--- src/rtl/wrapctr_pkg.sv ---
// wrapctr_pkg: shared types and defaults for the wrap-around ticket scheduler
package wrapctr_pkg;
  typedef enum logic [1:0] {IDLE, GRANT, RECONF} state_t;
  localparam int DEF_NUM_REQ = 4;
  localparam int DEF_WIDTH = 10;
  localparam int DEF_RESET_LIMIT = 500;
  localparam int WRAP_CNT_W = 16;
endpackage

--- src/rtl/wrapctr_sched_if.sv ---
// wrapctr_sched_if: request/grant and limit-config bus between clients and the scheduler
interface wrapctr_sched_if #(
  parameter int NUM_REQ = 4,
  parameter int WIDTH = 10
) ();
  logic [NUM_REQ-1:0] req;
  logic [NUM_REQ-1:0] gnt;
  logic [WIDTH-1:0] ticket;
  logic cfg_valid;
  logic [WIDTH-1:0] cfg_limit;
  logic cfg_ready;
  logic [WIDTH-1:0] limit;
  logic [WIDTH-1:0] count;
  logic wrap;
  modport master (output req, cfg_valid, cfg_limit, input gnt, ticket, cfg_ready, limit, count, wrap);
  modport slave (input req, cfg_valid, cfg_limit, output gnt, ticket, cfg_ready, limit, count, wrap);
endinterface

--- src/rtl/wrapctr_sched_rr_arbiter.sv ---
// rr_arbiter: combinational round-robin pick, searching upward from ptr
module rr_arbiter #(
  parameter int NUM_REQ = 4,
  parameter int IW = $clog2(NUM_REQ)
) (
  input  logic [NUM_REQ-1:0] req,
  input  logic [IW-1:0]      ptr,
  output logic [NUM_REQ-1:0] win,
  output logic [IW-1:0]      idx,
  output logic               any
);
  logic [IW-1:0] j;
  always_comb begin
    win = '0;
    idx = '0;
    any = 1'b0;
    j = '0;
    for (int i = 0; i < NUM_REQ; i++) begin
      j = IW'((int'(ptr) + i) % NUM_REQ);
      if (!any && req[j]) begin
        any = 1'b1;
        idx = j;
        win[j] = 1'b1;
      end
    end
  end
endmodule

--- src/rtl/wrapctr_sched.sv ---
// wrapctr_sched: round-robin ticket scheduler owning a 1..limit wrap counter and its limit.
// Optional wrap_count output enabled by WRAPCTR_SCHED_WRAP_CNT_EN.
module wrapctr_sched
  import wrapctr_pkg::*;
#(
  parameter int NUM_REQ = DEF_NUM_REQ,
  parameter int WIDTH = DEF_WIDTH,
  parameter int RESET_LIMIT = DEF_RESET_LIMIT
) (
  input logic clk,
  input logic rst,
  wrapctr_sched_if.slave bus
`ifdef WRAPCTR_SCHED_WRAP_CNT_EN
  , output logic [WRAP_CNT_W-1:0] wrap_count
`endif
);
  localparam int IW = $clog2(NUM_REQ);
  state_t state_q, state_d;
  logic [WIDTH-1:0] count_q, count_d, limit_q, limit_d, pend_q, pend_d, ticket_q, ticket_d, nxt;
  logic [NUM_REQ-1:0] gnt_q, gnt_d, win;
  logic [IW-1:0] ptr_q, ptr_d, idx;
  logic wrap_q, wrap_d, any, accept;

  rr_arbiter #(.NUM_REQ(NUM_REQ), .IW(IW)) u_arb (.req(bus.req), .ptr(ptr_q), .win(win), .idx(idx), .any(any));

  assign accept = bus.cfg_valid && state_q != RECONF;
  assign nxt = count_q == limit_q ? WIDTH'(1) : count_q + 1'b1;

  always_comb begin
    state_d = state_q;
    count_d = count_q;
    limit_d = limit_q;
    pend_d = pend_q;
    ptr_d = ptr_q;
    gnt_d = '0;
    ticket_d = ticket_q;
    wrap_d = 1'b0;
    if (state_q == RECONF) begin
      limit_d = pend_q;
      count_d = count_q > pend_q ? '0 : count_q;
      state_d = IDLE;
    end else if (accept) begin
      pend_d = bus.cfg_limit == '0 ? WIDTH'(1) : bus.cfg_limit;
      state_d = RECONF;
    end else if (any) begin
      count_d = nxt;
      ticket_d = nxt;
      wrap_d = count_q == limit_q;
      gnt_d = win;
      ptr_d = idx == IW'(NUM_REQ - 1) ? '0 : idx + 1'b1;
      state_d = GRANT;
    end else begin
      state_d = IDLE;
    end
  end

  always_ff @(posedge clk) begin
    if (rst) begin
      state_q <= IDLE;
      count_q <= '0;
      limit_q <= WIDTH'(RESET_LIMIT);
      pend_q <= WIDTH'(RESET_LIMIT);
      ptr_q <= '0;
      gnt_q <= '0;
      ticket_q <= '0;
      wrap_q <= 1'b0;
    end else begin
      state_q <= state_d;
      count_q <= count_d;
      limit_q <= limit_d;
      pend_q <= pend_d;
      ptr_q <= ptr_d;
      gnt_q <= gnt_d;
      ticket_q <= ticket_d;
      wrap_q <= wrap_d;
    end
  end

`ifdef WRAPCTR_SCHED_WRAP_CNT_EN
  logic [WRAP_CNT_W-1:0] wcnt_q, wcnt_d;
  always_comb wcnt_d = accept ? '0 : (wrap_d && ~&wcnt_q) ? wcnt_q + 1'b1 : wcnt_q;
  always_ff @(posedge clk) begin
    if (rst) wcnt_q <= '0;
    else wcnt_q <= wcnt_d;
  end
  assign wrap_count = wcnt_q;
`endif

  assign bus.gnt = gnt_q;
  assign bus.ticket = ticket_q;
  assign bus.wrap = wrap_q;
  assign bus.count = count_q;
  assign bus.limit = limit_q;
  assign bus.cfg_ready = state_q != RECONF;
endmodule
--- src/flat_wrapper.sv ---
// flat-port wrapper written by rule: the top's interface ports become plain ports
module wrapctr_sched_flat import wrapctr_pkg::*;
#(
  parameter int NUM_REQ = DEF_NUM_REQ,
  parameter int WIDTH = DEF_WIDTH,
  parameter int RESET_LIMIT = DEF_RESET_LIMIT
)
  (clk, rst, bus_req, bus_cfg_valid, bus_cfg_limit, bus_gnt, bus_ticket, bus_cfg_ready, bus_limit, bus_count, bus_wrap);
  wrapctr_sched_if #(.NUM_REQ(NUM_REQ), .WIDTH(WIDTH)) bus_i ();
  input logic clk;
  input logic rst;
  input wire logic [$bits(bus_i.req)-1:0] bus_req;
  input wire logic [$bits(bus_i.cfg_valid)-1:0] bus_cfg_valid;
  input wire logic [$bits(bus_i.cfg_limit)-1:0] bus_cfg_limit;
  output wire logic [$bits(bus_i.gnt)-1:0] bus_gnt;
  output wire logic [$bits(bus_i.ticket)-1:0] bus_ticket;
  output wire logic [$bits(bus_i.cfg_ready)-1:0] bus_cfg_ready;
  output wire logic [$bits(bus_i.limit)-1:0] bus_limit;
  output wire logic [$bits(bus_i.count)-1:0] bus_count;
  output wire logic [$bits(bus_i.wrap)-1:0] bus_wrap;
  assign bus_i.req = bus_req;
  assign bus_i.cfg_valid = bus_cfg_valid;
  assign bus_i.cfg_limit = bus_cfg_limit;
  assign bus_gnt = bus_i.gnt;
  assign bus_ticket = bus_i.ticket;
  assign bus_cfg_ready = bus_i.cfg_ready;
  assign bus_limit = bus_i.limit;
  assign bus_count = bus_i.count;
  assign bus_wrap = bus_i.wrap;
  wrapctr_sched #(.NUM_REQ(NUM_REQ), .WIDTH(WIDTH), .RESET_LIMIT(RESET_LIMIT)) u_core (.clk(clk), .rst(rst), .bus(bus_i));
endmodule
--- config.mk ---
export PLATFORM = ihp-sg13g2
export DESIGN_NAME = wrapctr_sched_flat
export DESIGN_NICKNAME = d
export VERILOG_FILES = /design/src/rtl/wrapctr_pkg.sv /design/src/rtl/wrapctr_sched_if.sv /design/src/rtl/wrapctr_sched_rr_arbiter.sv /design/src/rtl/wrapctr_sched.sv /design/src/flat_wrapper.sv
export SDC_FILE = /design/constraint.sdc
export NUM_CORES = 1
export LEC_CHECK = 0
export ABC_AREA = 0
export ABC_CLOCK_PERIOD_IN_PS = 1310
export BUFFER_PORTS_ARGS = -buffer_cell sg13g2_buf_2
export CAP_MARGIN = 20
export CORE_MARGIN = 22
export CORE_UTILIZATION = 40
export CTS_BUF_LIST = sg13g2_buf_4
export DETAILED_ROUTE_END_ITERATION = 10
export PLACE_DENSITY = 0.63
export SLEW_MARGIN = 0
export SYNTH_ARGS = -nofsm -noshare
export SYNTH_HDL_FRONTEND = slang
export SYNTH_SLANG_ARGS = --single-unit
--- constraint.sdc ---
create_clock -name clk -period 1.31 [get_ports clk]
set_input_delay 0.1965 -clock clk [delete_from_list [all_inputs] [get_ports clk]]
set_output_delay 0.1965 -clock clk [all_outputs]
set_load 0.01 [all_outputs]
* Yosys cells after proc, flatten, opt, wreduce, memory -nomap -nowiden
Index checks and enable logic that the tools add are counted.
** Storage, ports and cells
- Output and inout bits :: 36
- Register bits :: 49
** Cells by class
- Muxes and demuxes :: 37
- Bitwise gates (word level) :: 6
- $lt $le $gt $ge :: 9
- Reductions and logical operators :: 19
- Add/sub/neg operators :: 5
- Equality and inequality tests :: 6
** Operators with widths (number)
- $mux W10 :: 6
- $mux W4 :: 4
- $mux W1 :: 13
- $lt A2 B3 Y1 const B :: 4
- $mux W2 :: 6
- $or A4 B4 Y4 :: 3
- $add A10 B1 Y10 const B :: 1
- $eq A10 B10 Y1 :: 1
- $gt A10 B10 Y1 :: 1
- $logic_not A10 Y1 :: 1
- $bmux W1 S2 :: 4
- $demux W1 S2 :: 4
- $ge A2 B1 Y1 const B :: 4
- $logic_and A1 B1 Y1 :: 8
- $ne A2 B2 Y1 const B :: 3
- $reduce_and A3 Y1 :: 2
- $add A2 B1 Y2 const B :: 2
- $add A2 B2 Y2 const B :: 2
- $eq A2 B2 Y1 const B :: 2
- $reduce_or A4 Y1 :: 1
- $logic_not A1 Y1 :: 3
- $not A1 Y1 :: 3
- $reduce_or A3 Y1 :: 1
- $reduce_and A2 Y1 :: 1
- other kinds (2) :: 2

* Logic depth before layout (Yosys ltp)
- Word-level depth :: 15
- Gate-level depth with buffers :: 9

* Hierarchy
Synthesis repeated with hierarchy kept, for this count alone.
** Second synthesis, totals
- Cells, all modules :: 315
- Area, all modules :: 5141.7 µm²
** Modules (own cells, without submodules)
- wrapctr_sched :: seq. area each 2400.5 µm², cells each 284, area an instance 4838.7 µm², instances 1
- rr_arbiter :: seq. area each 0.0 µm², cells each 31, area an instance 303.0 µm², instances 1

* Worst setup path before layout
OpenSTA, ideal clock, no wires.
- Path type :: register -> register
- From :: register u_core.count_q[4] (netlist: u_core.bus.count[4])
- To :: register u_core.count_q[7] (netlist: u_core.bus.count[7])
- Data required time :: 1184 ps
- Buffers on the path :: 2
- Setup slack :: 14 ps
- Period minus slack after synthesis :: 1296 ps
- Arrival time :: 1170 ps
- Cell stages (with the launch flop) :: 10
- Setup time :: 126 ps
- Cells stage by stage :: dfrbpq_1 -> buf_8 -> xnor2_1 -> nand4_1 -> nor4_2 -> a221oi_1 -> a221oi_1 -> buf_2 -> nand3b_1 -> a21oi_1
** On the way
- Word-level cells in the longest chain between the ends :: 5
** RTL lines
- start, declared :: line wrapctr_sched.sv:19 : logic [WIDTH-1:0] count_q, count_d, limit_q, limit_d, pend_q, pend_d, ticket_q, ticket_d, nxt;
- start signal, assigned :: line wrapctr_sched.sv:69 : count_q <= count_d;
- $add A10 B1 Y10 / $eq A10 B10 Y1 (equally long branches) :: line wrapctr_sched.sv:27 : assign nxt = count_q == limit_q ? WIDTH'(1) : count_q + 1'b1;
- $mux W10 :: line wrapctr_sched.sv:27
- $mux W10 :: line wrapctr_sched.sv:45 : end else if (any) begin
- $mux W10 :: line wrapctr_sched.sv:42 : end else if (accept) begin
- $mux W10 :: line wrapctr_sched.sv:38 : if (state_q == RECONF) begin
Several ways; a longest one is shown, not always the timed one. The select of a mux whose other input is x is not followed.
A chain may end at the register's enable or synchronous reset.

* Worst setup path in the final report
- From :: register u_core.count_q[7] (netlist: u_core.bus.count[7])
- To :: register u_core.count_q[6] (netlist: u_core.bus.count[6])
** On the way
- Word-level cells in the longest chain between the ends :: 5
** RTL lines
- branches (longest 5 deep; another with $gt A10 B10 Y1)
Several ways; the timed one is not identified. The select of a mux whose other input is x is not followed.

==> results.sh <==
export IMPL_cpMaxStageDelayCell="dfrbpq_2"
export IMPL_cts_clk_slew_worst_paths_ns=0.05
export IMPL_power_density_nw_per_um2=476
export IMPL_fp_dieH_um=153
export IMPL_numPortBuffers=52
export IMPL_top_layer="Metal4"
export IMPL_gp_routability_congestion=0.517
export IMPL_ys_ff_latch=49
export IMPL_cts_tree="built"
export IMPL_criticalPathCategory="flip-flop to flip-flop"
export IMPL_yosys_top_cells_area="dfrbpq_1, a21oi_1, nand2_1, mux2_1, nand2b_1"
export IMPL_ios=53
export IMPL_drc=0
export IMPL_cp_num_buf_inv=1
export IMPL_end_kind="flip-flop"
export IMPL_coreArea_um2=11500
export IMPL_num_tap_cells=0
export IMPL_status="complete, but fails checks"
export IMPL_synth_top_area_frac=0.502
export IMPL_drv_fanout=0
export IMPL_period_needed_ns=1.33
export IMPL_num_vias=2262
export IMPL_violations="negative setup slack"
export IMPL_hp_class="input port to flip-flop"
export IMPL_clk_latency_ns=0.23
export IMPL_cts_inserted_buffers=9
export IMPL_maxCapViolCount=0
export IMPL_max_stage_delay_ns=0.21
export IMPL_initialDrtViolationCount=84
export IMPL_critPathMaxFanout=6
export IMPL_final_util=0.531
export IMPL_root_buffer="buf_4"
export IMPL_p_leak_nw=361
export IMPL_crit_required_ns=1.42
export IMPL_layout_common_cells="buf_2, buf_1, tiehi"
export IMPL_slew_violations=0
export IMPL_ir_drop_uv=6200
export IMPL_ys_seq_area_frac=0.502
export IMPL_grt_pass1_vias=2344
export IMPL_cp_start_kind="flip-flop"
export IMPL_std_cell_rows=28
export IMPL_htreeDepth=3
export IMPL_synth_warnings=1
export IMPL_drive_gt1_frac=0.186
export IMPL_wl_metal4_um=92
export IMPL_syn_mean_instance_area_um2=16.9
export IMPL_ant_nets=0
export IMPL_die_area_um2=23500
export IMPL_path_cells="nand2b_1 > nand4_1 > nor4_2 > a221oi_1 > a221oi_1 > buf_2 > nand3b_1 > a21oi_1"
export IMPL_finalWorstSetupSlack_ns=-0.0164
export IMPL_synthCells=283
export IMPL_wirelength_um=9700
export IMPL_worstPathArrival_ns=1.44
export IMPL_nets=454
export IMPL_min_to="u_core.pend_q[1]"
export IMPL_tightest_slew_ns=0.216
export IMPL_via_per_inst=5.12
export IMPL_rsz0062_at_grt="true"
export IMPL_gr_total_overflow=0
export IMPL_hold_viol=0
export IMPL_worstHoldPathCells=3
export IMPL_metal2_length_um=5230
export IMPL_wl_metal3_um=4370
export IMPL_finalClockSkew_ns=0.00406
export IMPL_setup_violations=3
export IMPL_grt_max_degree=9
export IMPL_clock_sinks=49
export IMPL_layout_commonest_cell="buf_2"
export IMPL_antenna_found_initial=0
export IMPL_holdCritStartpoint="bus_cfg_limit[1]"
export IMPL_whs_ns=0.143
export IMPL_yosys_area_top_type="dfrbpq_1"
export IMPL_wl_per_cell_um=21.9
export IMPL_r2r_slack_ns=-0.02
export IMPL_hpwl_um=7780
export IMPL_n_antenna_cell=0
export IMPL_max_slew_margin=0.914
export IMPL_grt_use_total=0.0575
export IMPL_grt_pass1_wl_um=15200
export IMPL_drt_pass1_iterations=4
export IMPL_crit_top_cell="a221oi_1"
export IMPL_finalCritPeriodShare=1.01
export IMPL_netlist_area_um2=4790
export IMPL_cts_max_path_buffers=2
export IMPL_max_freq_mhz=754
export IMPL_p_total_mw=2.92
export IMPL_start_util=0.415
export IMPL_pre_cts_slack_ns=-0.0494
export IMPL_r2r_end="u_core.bus.count[6]"
export IMPL_r2r_cells=8
export IMPL_fp_dieW_um=153
export IMPL_yosysUniqueCellTypes=30
export IMPL_crit_family="simple AND/OR/NAND/NOR gates"
export IMPL_areaGrowthSynthToFinish_pct=28.0
export IMPL_r2r_start="u_core.bus.count[7]"
==> cells by family (layout without fill, tap and decap cells) <==
logic type / after synthesis / count (layout) / share of synthesized area
AO/OA/AOI/OAI: 47 / 47 / 0.0929
XOR/XNOR: 21 / 21 / 0.0637
buffers and inverters: 20 / 131 / 0.0402
flip-flops: 49 / 49 / 0.502
multiplexers: 12 / 12 / 0.0455
other: 1 / 49 / 0.00152
AND/OR/NAND/NOR: 133 / 133 / 0.255
==> worst reg2reg max path, stage by stage (launching register included) <==
cell	delay, ns
dfrbpq_2	0.21
nand2b_1	0.08
nand4_1	0.17
nor4_2	0.16
a221oi_1	0.10
a221oi_1	0.17
buf_2	0.15
nand3b_1	0.09
a21oi_1	0.07
==> per-stage QoR <==
step / cell area, um2 / TNS, ns / cells
floorplan: 5130 / 0 / 331
global placement: 5880 / -0.0178 / 423
detailed placement: 5880 / -0.249 / 423
CTS: 6070 / -0.0142 / 441
global route: 6130 / -1.10 / 442
finish: 6130 / -0.0283 / 442
==> cell usage after synthesis <==
cell type  instances
nor2b_1            8
a22oi_1            2
and4_1             2
nor4_2             1
nand4_1            5
nand3_1           12
nand3b_1          10
and2_1             2
and3_1             1
a21o_1             1
nor4_1             5
nand2_1           35
a221oi_1           2
xor2_1            12
buf_8              3
mux2_1            12
or3_1              1
a21oi_1           32
o21ai_1           10
xnor2_1            9
nand2b_1          20
nor2_1             9
or2_1             15
inv_1              4
buf_2              3
tiehi              1
buf_1             10
nor3_1             6
nor3_2             1
dfrbpq_1          49
==> cell type report <==
class / count / area, um2
clock inverters: 7 / 38.1
flip-flops and latches: 49 / 2410
repair buffers: 111 / 951
tie cells: 49 / 356
multi-input cells: 213 / 2220
clock buffers: 9 / 131
fillers: 686 / 5410
inverters: 4 / 21.8
==> how the worst max path moves through the flow <==
stage | startpoint | to | slack [ns] | depth (start not counted)
6_report | u_core.bus.count[7] | u_core.bus.count[6] | -0.02 | 8
5_1_grt | u_core.bus.count[7] | u_core.bus.count[6] | -0.13 | 8
4_1_cts | u_core.bus.count[7] | u_core.bus.count[6] | -0.01 | 8
3_5_place_dp | u_core.bus.count[5] | u_core.bus.count[6] | -0.05 | 8
3_3_place_gp | u_core.bus.count[5] | u_core.bus.count[2] | -0.005 | 8
2_1_floorplan | u_core.bus.count[4] | u_core.bus.count[7] | 0.01 | 9
==> timing repair <==
item                                    CTS  global route
setup buffers                             2             1
pin swaps                                 8             6
resized for setup                         5             8
cloned                                    0             0
hold buffers                              0             0
endpoints found under the setup margin   11            21
==> registers in the layout, indices dropped and copies added (netlist names) <==
register           flops
u_core.bus.count      10
u_core.bus.gnt         4
u_core.bus.limit      10
u_core.bus.ticket     10
u_core.bus.wrap        1
u_core.pend_q         10
u_core.ptr_q           2
u_core.state_q         2
==> metal layers <==
| layer | vias up | track usage |
|---|---|---|
| Metal4 | 0 | 0 |
| Metal3 | 23 | 0.0929 |
| Metal2 | 968 | 0.143 |
| Metal1 | 1271 | - |
| Metal5 | - | 0 |
==> report_power, final <==
part / switching (mW) / internal [mW] / total (mW)
combinational: 0.142 / 0.122 / 0.264
clock: 0.331 / 0.269 / 0.600
sequential: 0.0243 / 2.03 / 2.06
Power figures use the tool's default switching activity.
